**config.mk**
```make
export PLATFORM = asap7
export DESIGN_NAME = fifo_pop_stage
export DESIGN_NICKNAME = d
export VERILOG_FILES = /design/src/rtl/fifo_pop_stage.sv
export SDC_FILE = /design/constraint.sdc
export NUM_CORES = 1
export LEC_CHECK = 0
export BUFFER_PORTS_ARGS = -buffer_cell BUFx2_ASAP7_75t_R
export CORE_ASPECT_RATIO = 1.5
export CORE_MARGIN = 2
export CORE_UTILIZATION = 41
export CORNER = WC
export DETAILED_ROUTE_END_ITERATION = 12
export SYNTH_ARGS = -nofsm -noshare
export SYNTH_HDL_FRONTEND = slang
export SYNTH_SLANG_ARGS = --single-unit
```
**constraint.sdc**
```tcl
# times in ps, capacitances in fF
create_clock -name i_clk -period 980 [get_ports i_clk]
set_input_delay 245 -clock i_clk [delete_from_list [all_inputs] [get_ports i_clk]]
set_output_delay 245 -clock i_clk [all_outputs]
set_load 10 [all_outputs]
```
**src/rtl/fifo_pop_stage.sv**
```systemverilog
`default_nettype none
// ============================================================================
// Module   : fifo_pop_stage
// Purpose  : Read-side adapter for a show-ahead FIFO. A 2-entry skid buffer
//            turns FIFO output into a registered valid/ready stream.
//            Optional flush port enabled by defining FIFO_POP_FLUSH_EN.
// Revision : 1.0  initial release
// ============================================================================
module fifo_pop_stage #(
    parameter int DATA_WIDTH = 8
) (
    input  logic                  i_clk,
    input  logic                  i_rstn,
    input  logic [DATA_WIDTH-1:0] i_fifo_data,
    input  logic                  i_fifo_empty,
    output logic                  o_fifo_read,
    output logic                  o_valid,
    output logic [DATA_WIDTH-1:0] o_data,
    input  logic                  i_ready,
    output logic [1:0]            o_occupancy
`ifdef FIFO_POP_FLUSH_EN
    ,
    input  logic                  i_flush
`endif
);

    typedef enum logic [1:0] {
        ST_EMPTY = 2'd0,
        ST_ONE   = 2'd1,
        ST_TWO   = 2'd2
    } state_t;

    state_t                r_state;
    state_t                w_state_next;
    logic [DATA_WIDTH-1:0] r_head;
    logic [DATA_WIDTH-1:0] r_tail;
    logic [DATA_WIDTH-1:0] w_head_next;
    logic [DATA_WIDTH-1:0] w_tail_next;
    logic                  w_flush;
    logic                  w_push;
    logic                  w_pop;

`ifdef FIFO_POP_FLUSH_EN
    assign w_flush = i_flush;
`else
    assign w_flush = 1'b0;
`endif

    // Read strobe is a function of flops and FIFO flags only, never i_ready.
    assign o_fifo_read = !i_fifo_empty && (r_state != ST_TWO) && i_rstn && !w_flush;
    assign o_valid     = (r_state != ST_EMPTY);
    assign o_data      = r_head;
    assign w_push      = o_fifo_read;
    assign w_pop       = o_valid && i_ready;

    always_comb begin
        o_occupancy = 2'd0;
        case (r_state)
            ST_ONE:  o_occupancy = 2'd1;
            ST_TWO:  o_occupancy = 2'd2;
            default: o_occupancy = 2'd0;
        endcase
    end

    always_comb begin
        w_state_next = r_state;
        w_head_next  = r_head;
        w_tail_next  = r_tail;
        case (r_state)
            ST_EMPTY: begin
                if (w_push) begin
                    w_head_next  = i_fifo_data;
                    w_state_next = ST_ONE;
                end
            end
            ST_ONE: begin
                if (w_push && w_pop) begin
                    w_head_next = i_fifo_data;
                end else if (w_push) begin
                    w_tail_next  = i_fifo_data;
                    w_state_next = ST_TWO;
                end else if (w_pop) begin
                    w_state_next = ST_EMPTY;
                end
            end
            ST_TWO: begin
                if (w_pop) begin
                    w_head_next  = r_tail;
                    w_state_next = ST_ONE;
                end
            end
            default: w_state_next = ST_EMPTY;
        endcase
        // Flush discards whatever the buffer holds, overriding push and pop.
        if (w_flush) begin
            w_state_next = ST_EMPTY;
        end
    end

    always_ff @(posedge i_clk or negedge i_rstn) begin
        if (!i_rstn) begin
            r_state <= ST_EMPTY;
            r_head  <= '0;
            r_tail  <= '0;
        end else begin
            r_state <= w_state_next;
            r_head  <= w_head_next;
            r_tail  <= w_tail_next;
        end
    end

endmodule
`default_nettype wire

```
==> results of run 1 <==
worst paths after layout:
check / start / end / slack, ps
setup / recovery: i_rstn / o_fifo_read / 290
hold / removal: o_data[2]$_DFFE_PN0P_ / o_data[2]$_DFFE_PN0P_ / 83
setup reg to reg: r_state[0]$_DFFE_PN0P_ / r_tail[3]$_DFFE_PN0P_ / 533
hold reg to reg: o_data[2]$_DFFE_PN0P_ / o_data[2]$_DFFE_PN0P_ / 83
max in group asynchronous: i_rstn / o_data[1]$_DFFE_PN0P_ / 750
min in group asynchronous: i_rstn / r_state[0]$_DFFE_PN0P_ / 191
kinds of logic (layout without fill, tap and decap cells):
| kind of cell | Yosys count | in the layout |
|---|---|---|
| compound gates | 28 | 28 |
| buf+inv | 23 | 48 |
| flops | 18 | 18 |
| other cells | 1 | 18 |
| simple gates | 20 | 20 |
stage by stage:
step	cell area, µm²	hold slack [ps]	cells	setup slack [ps]	util
6_report	17.13	82.82	182	289.8	0.5529
2_1_floorplan	14.01	80.82	107	370.5	-
4_1_cts	17.13	83.97	182	286.6	0.5529
5_1_grt	17.13	87.21	182	280.2	0.5529
3_5_place_dp	16.74	84.86	178	286.7	0.5402
3_3_place_gp	16.74	83.83	178	289.3	0.5402
cell usage after synthesis (all sizes together):
library cell,count
BUF,2
TIEHI,1
OR4,1
DFFASRHQN,18
OA21,8
OAI21,1
INV,21
AND3,3
OR3,1
NAND2,11
AND4,1
OR2,1
NOR2,2
AOI21,8
AO21,2
AO22,9
layout make-up:
| type | count | area (µm²) |
|---|---|---|
| tap | 50 | 1.458 |
| clock buffer | 4 | 0.3937 |
| timing repair buffer | 23 | 1.677 |
| fill | 189 | 13.85 |
| multi-input combinational | 48 | 5.074 |
| inverter | 21 | 0.9185 |
| sequential | 18 | 6.823 |
| tie | 18 | 0.7873 |
worst max-delay path: cells and delay by family:
| family | cells | cell delay, ps |
|---|---|---|
| buf+inv | 2 | 135 |
| simple gates | 1 | 60 |
where the power goes:
part | internal, µW | total [µW] | switching [µW]
Clock | 5.14 | 10.2 | 5.09
Combinational | 8.29 | 22.8 | 14.4
Sequential | 22.6 | 26.1 | 3.45
flip-flops by register name, indices dropped and copies added (netlist names):
register / count
o_data: 8
r_state: 2
r_tail: 8
layer usage:
metal | track usage | part of all wire
M7 | 0 | 0
M6 | 0 | 0
M5 | 0.01694 | 0.054
M4 | 0.01353 | 0.079
M3 | 0.05675 | 0.45
M2 | 0.07238 | 0.41
==> impl_metrics.ini, run 1 <==
[outcome]
status = completed

[synthesis]
synth_cell_types = 18
synth_area_um2 = 13.27
syn_avg_cell_area_um2 = 0.1474
synth_seq_area_share = 0.5143
synthesis.instances = 90
yosysWarningCount = 1
synth_top_area_share = 0.5143
synthTopCellsByArea = DFFASRHQNx1 51%, AO22x1 8.9%, AOI21x1 7.0%
yosys.area_share.xor_xnor = 0
ys_ff_latch = 18
yosys.area_share.simple = 0.1396
synthAdderAreaFrac = 0
synth_comb_area_leader = compound AO/OA/AOI/OAI gates
yosysTopAreaCell = DFFASRHQNx1
synth_compound_area_frac = 0.2429

[floorplanning]
core_area_um2 = 30.98
num_rows = 25
start_util = 0.4282
die_w_um = 8.644
die_y_um = 10.97
io_pins = 24
die_area_um2 = 94.79

[drt]
first_pass_iters = 2
ant_nets = 0
num_vias = 882
drtIter0Drc = 19
wl_per_cell_um = 1.319
wl_m4_um = 19
wl_m2_um = 99
drcViolationCount = 0
drt-total-wl_um = 240
wl_m3_um = 108
vias_per_cell = 4.846

[timing]
finalClockSkew_ps = 5.081
period_share = 0.7042
setup_tns_ps = 0
setup_viol = 0
finalHoldViolCount = 0
rsz0062_at_grt = no
worstMarginPinSlew_ps = 249.2
fmax_mhz = 1449
min_period_ps = 690.2
drv_slew = 0
relSlewSlack = 0.2212

[clocking]
cts_tree = built
max-clock-path-buffers = 2
cts_made_buffers = 3
hold_buffers = 0
clk_latency_ps = 66
htreeDepth = 1
clkTransAtPathRegs_ps = 47
post_cts_resized = 0
cts_sinks = 18
clockRootBuffer = BUFx2
cts_setup_buffers = 0

[power]
leakagePower_uw = 0.1367
p_total_uw = 59.13
p_per_area_mw_per_mm2 = 3452
irDropWorstVdd_mv = 0.9974

[worst_setup_path]
cp_slowest_cell = BUFx2
crit_fanout = 23
worstPathRequired_ps = 735
slowest_delay_ps = 76
endpoint_kind = output pin
crit_chain = BUFx2 > AND3x1 > BUFx2
reg2reg_depth = 4
crit_top_cell = BUFx2
cp_data_arrival_time_ps = 445
worstSetupStartpointType = primary input
crit_type = primary input to output pin

[global_route]
gr-total-overflow = 0
grt_max_degree = 24
grt_pass1_vias = 831
grt_usage = 0.03250
grt_pass1_wl_um = 409

[placement]
gp_congestion = 0.4994
numPortBuffers = 23
dpl.hpwl_um = 191.5

[worst_hold_path]
min_path_cells = 1
hold_path_class = register to register

[finish]
nNetsFinal = 145
area_growth_pct = 29.12
mostFrequentLayoutCells = 26 x BUFx2, 21 x INVx1, 18 x DFFASRHQNx1, 18 x TIEHIx1, 10 x NAND2x1
drive_gt1_frac = 0.2879
layout_commonest_cell = BUFx2
n_antenna_cell = 0

[run]
drv_cap = 0
(Power assumes the default switching activity.)
==> inputs of run 2 (changes only) <==
- clock period: 980 -> 680 ps (I/O delays scaled with it)
==> run 2 against run 1 <==
  * Sequential power grew 44%
  * Worst hold slack got worse by 0.17 ps
  * Clock skew fell by 1.1 ps
  * Final cell count stayed put
  * Critical endpoint unchanged
  * Largest cell class unchanged
==> impl_metrics.ini, run 2 (synthesis gave the netlist of run 1 again) <==
[floorplanning]
die_y_um = 10.97
io_pins = 24
num_rows = 25
start_util = 0.4282
core_area_um2 = 30.98
die_w_um = 8.644
die_area_um2 = 94.79

[timing]
worstMarginPinSlew_ps = 235.6
rsz0062_at_grt = no
setup_viol = 0
fmax_mhz = 1833
setup_tns_ps = 0
min_period_ps = 545.7
relSlewSlack = 0.2638
finalClockSkew_ps = 4.015
finalHoldViolCount = 0
period_share = 0.8024
drv_slew = 0

[worst_setup_path]
worst-path-buf-inv = 2
crit_type = register to output pin
worstPathRequired_ps = 510
crit_chain = INVx1 > NAND2x1 > AND3x1 > BUFx2
crit_fanout = 5
cp_top_family = flip-flops
worstSetupStartpointType = register
endpoint_kind = output pin
slowest_delay_ps = 116
cp_slowest_cell = DFFASRHQNx1
cp_data_arrival_time_ps = 376

[drt]
drtIter0Drc = 19
wl_m3_um = 102
wl_m2_um = 97
num_vias = 885
vias_per_cell = 4.863
wl_m4_um = 20
ant_nets = 0
wl_per_cell_um = 1.291
first_pass_iters = 2
drt-total-wl_um = 235
top_layer = M5
drcViolationCount = 0

[global_route]
grt_pass1_wl_um = 383
grt_max_degree = 24
grt_pass1_vias = 786
gr-total-overflow = 0
grt_usage = 0.03090

[power]
leakagePower_uw = 0.1367
irDropWorstVdd_mv = 1.467
p_total_uw = 85.55
p_per_area_mw_per_mm2 = 4994

[finish]
fin_cells = 182
nNetsFinal = 145
layout_commonest_cell = BUFx2
drive_gt1_frac = 0.2879
mostFrequentLayoutCells = 26 x BUFx2, 21 x INVx1, 18 x DFFASRHQNx1, 18 x TIEHIx1, 10 x NAND2x1
n_antenna_cell = 0
area_growth_pct = 29.12

[clocking]
post_cts_resized = 0
cts_made_buffers = 3
cts_sinks = 18
htreeDepth = 1
cts_setup_buffers = 0
cts_tree = built
max-clock-path-buffers = 2
clockRootBuffer = BUFx2
hold_buffers = 0
clkTransAtPathRegs_ps = 50
clk_latency_ps = 66

[placement]
numPortBuffers = 23
gp_congestion = 0.4956
dpl.cell_count = 178
dpl.hpwl_um = 190.8

[run]
drv_cap = 0

[outcome]
status = completed

[worst_hold_path]
hold_path_class = register to register
## run 2: cell counts in the layout (fill, tap and decap cells not counted)
No cell type changed its count.
## run 2: layout make-up
cell class | instances | area [µm²]
fill | 187 | 13.85
sequential | 18 | 6.823
multi-input combinational | 48 | 5.074
timing repair buffer | 23 | 1.677
tap | 50 | 1.458
inverter | 21 | 0.9185
tie | 18 | 0.7873
clock buffer | 4 | 0.3937
## run 2: through the flow
stage	cell area, µm²	utilization	setup WS [ps]	hold WS (ps)
6_report	17.13	0.5529	134.3	82.65
5_1_grt	17.13	0.5529	117.2	85.57
4_1_cts	17.13	0.5529	132.2	83.75
3_5_place_dp	16.74	0.5402	131.0	84.78
3_3_place_gp	16.74	0.5402	134.1	84.02
2_1_floorplan	14.01	-	220.5	80.82
## run 2: path summary, 6_finish.rpt
path | start | endpoint | slack, ps | cells past startpoint
min in group asynchronous | i_rstn | r_tail[3]$_DFFE_PN0P_ | 115 | 1
max in group asynchronous | i_rstn | o_data[7]$_DFFE_PN0P_ | 527 | 1
hold / removal | o_data[3]$_DFFE_PN0P_ | o_data[3]$_DFFE_PN0P_ | 83 | 1
setup reg to reg | r_state[0]$_DFFE_PN0P_ | r_tail[2]$_DFFE_PN0P_ | 246 | 4
setup / recovery | r_state[1]$_DFFE_PN0P_ | o_fifo_read | 134 | 4
hold reg to reg | o_data[3]$_DFFE_PN0P_ | o_data[3]$_DFFE_PN0P_ | 83 | 1
## run 2: layer usage
metal	vias up	track usage
M1	356	-
M2	468	0.06830
M3	45	0.05170
M4	16	0.01438
M5	0	0.01821
M6	0	0
M7	-	0
## run 2: where the power goes
group          leakage, µW  switching (µW)  total (µW)  internal (µW)
logic               0.0827            20.7        32.7           11.9
clock network      0.00613            7.69        15.1           7.41
registers           0.0478            5.10        37.7           32.6
total                0.137            33.5        85.5           51.9
==> inputs of run 3 (changes only) <==
- PLACE_DENSITY: default -> 0.67
- clock period: 680 -> 450 ps (I/O delays scaled with it)
==> run 3 against run 2 <==
  * Sequential share of layout area is 0.76 points lower
  * Clock skew is 0.45 ps higher
  * Non-clock buffer count rose by 4
  * Register-to-register slack worse by 210 ps
  * Flip-flop and latch count unchanged
  * Design area grew 2.0%
  * Global-route usage grew 0.22 points
  * Worst hold slack worse by 45 ps
  * Final cell count grew 2.2%
  * First-iteration DRC count decreased by 5.3%
  * Critical endpoint unchanged
  * Largest cell class unchanged
  * Highest routed layer unchanged
==> impl_metrics.ini, run 3 (synthesis gave the netlist of run 1 again) <==
[power]
switching_share = 0.3892
p_switching_uw = 50.43
irDropWorstVdd_mv = 2.418
internal_power_uw = 79.02
leakagePower_uw = 0.1436
combPwrFrac = 0.393
p_seq_frac = 0.434
p_per_area_mw_per_mm2 = 7419
p_clk_frac = 0.173

[worst_setup_path]
reg2reg_depth = 6
worstPathRequired_ps = 338
worstSetupStartpointType = register
regToRegSetupSlack_ps = 40
startpoint = r_state[1]$_DFFE_PN0P_
timing.rr.end = r_tail[5]$_DFFE_PN0P_
cp-endpoint = o_fifo_read
crit_fanout = 5
r2r-start = r_state[0]$_DFFE_PN0P_
endpoint_kind = output pin
cp_data_arrival_time_ps = 319
crit_type = register to output pin

[floorplanning]
die_w_um = 8.644
start_util = 0.4282
die_area_um2 = 94.79
core_area_um2 = 30.98
io_pins = 24
num_rows = 25
die_y_um = 10.97

[timing]
period_share = 0.9595
whs_ps = 37.68
finalClockSkew_ps = 4.460
rsz0062_at_grt = no
finalHoldViolCount = 0
min_period_ps = 431.8
setup_tns_ps = 0
setup_viol = 0
fmax_mhz = 2316
relSlewSlack = 0.6062
worstMarginPinSlew_ps = 126.0
drv_slew = 0

[global_route]
grt_usage = 0.03309
grt_pass1_wl_um = 410
gr-total-overflow = 0
grt_pass1_vias = 870
grt_max_degree = 18

[clocking]
clockRootBuffer = BUFx2
hold_buffers = 0
clk_latency_ps = 66
cts_sinks = 18
cts_tree = built
clkTransAtPathRegs_ps = 48
max-clock-path-buffers = 2
htreeDepth = 1
cts_made_buffers = 3

[placement]
numPortBuffers = 23
gp_congestion = 0.4883
dpl_cell_area_um2 = 16.90
dpl.hpwl_um = 197.1

[finish]
layout_commonest_cell = BUFx2
final_area_um2 = 17.47
nNetsFinal = 149
area_growth_pct = 31.65
mostFrequentLayoutCells = 28 x BUFx2, 20 x INVx1, 18 x DFFASRHQNx1, 18 x TIEHIx1, 10 x NAND2x1
drive_gt1_frac = 0.3162
n_antenna_cell = 0
nFillCells = 195

[outcome]
status = completed

[drt]
drcViolationCount = 0
drt-total-wl_um = 242
drtIter0Drc = 18
num_vias = 893
vias_per_cell = 4.801
first_pass_iters = 2
ant_nets = 0
wl_per_cell_um = 1.301

[run]
drv_cap = 0

[worst_hold_path]
hold_path_class = primary input to async pin
==> run 3: what timing repair did <==
item / in CTS / in global routing
endpoints found under the setup margin: 2 / 1
resized for setup: 1 / 1
setup buffers: 2 / 0
==> run 3: area by class of cell <==
type,instances,area [µm²],area share
multi-input combinational,48,5.074,0.2905
tie,18,0.7873,0.04508
timing repair buffer,27,1.997,0.1144
sequential,18,6.823,0.3907
tap,50,1.458,0.08347
clock buffer,4,0.3937,0.02254
inverter,21,0.9331,0.05342
==> run 3: worst max-delay path, stage by stage (launching register included) <==
cell and delay (ps):
DFFASRHQNx1 101, INVx2 28, NAND2x1 35, AND3x1 41, BUFx3 47
==> run 3: power by group through the flow <==
| stage | Combinational [µW] | Sequential, µW | Clock [µW] |
|---|---|---|---|
| final | 50.9 | 56.3 | 22.4 |
| after global routing | 53.2 | 57.2 | 23.9 |
| after CTS | 51.4 | 56.3 | 23.0 |
| after detailed placement | 50.0 | 58.0 | 0 |
| after global placement | 49.8 | 57.8 | 0 |
| after floorplan | 40.7 | 57.0 | 0 |
==> run 3: how the worst min path moves through the flow <==
stage	slack (ps)	start	to
final	38	i_rstn	r_tail[3]$_DFFE_PN0P_
after global routing	35	i_rstn	r_tail[3]$_DFFE_PN0P_
after CTS	36	i_rstn	r_tail[3]$_DFFE_PN0P_
after detailed placement	85	o_data[1]$_DFFE_PN0P_	o_data[1]$_DFFE_PN0P_
after global placement	84	o_data[1]$_DFFE_PN0P_	o_data[1]$_DFFE_PN0P_
after floorplan	81	o_data[0]$_DFFE_PN0P_	o_data[0]$_DFFE_PN0P_
==> run 3: routing by layer <==
layer	routed length (µm)	up-vias	global-route usage	share of wire
M1	-	364	-	-
M2	92	471	0.06503	0.38
M3	107	42	0.06021	0.44
M4	22	16	0.01438	0.091
M5	20	0	0.02330	0.083
M6	0	0	0	0
M7	0	-	0	0
==> run 3: per-stage QoR <==
step | std cells | util | power (µW) | setup slack, ps
after floorplan | 107 | - | 97.78 | 55.78
after global placement | 180 | 0.5454 | 107.6 | 49.96
after detailed placement | 180 | 0.5454 | 108.0 | 45.29
after CTS | 186 | 0.5633 | 130.7 | 6.807
after global routing | 186 | 0.5638 | 134.3 | 7.423
final | 186 | 0.5638 | 129.6 | 18.21
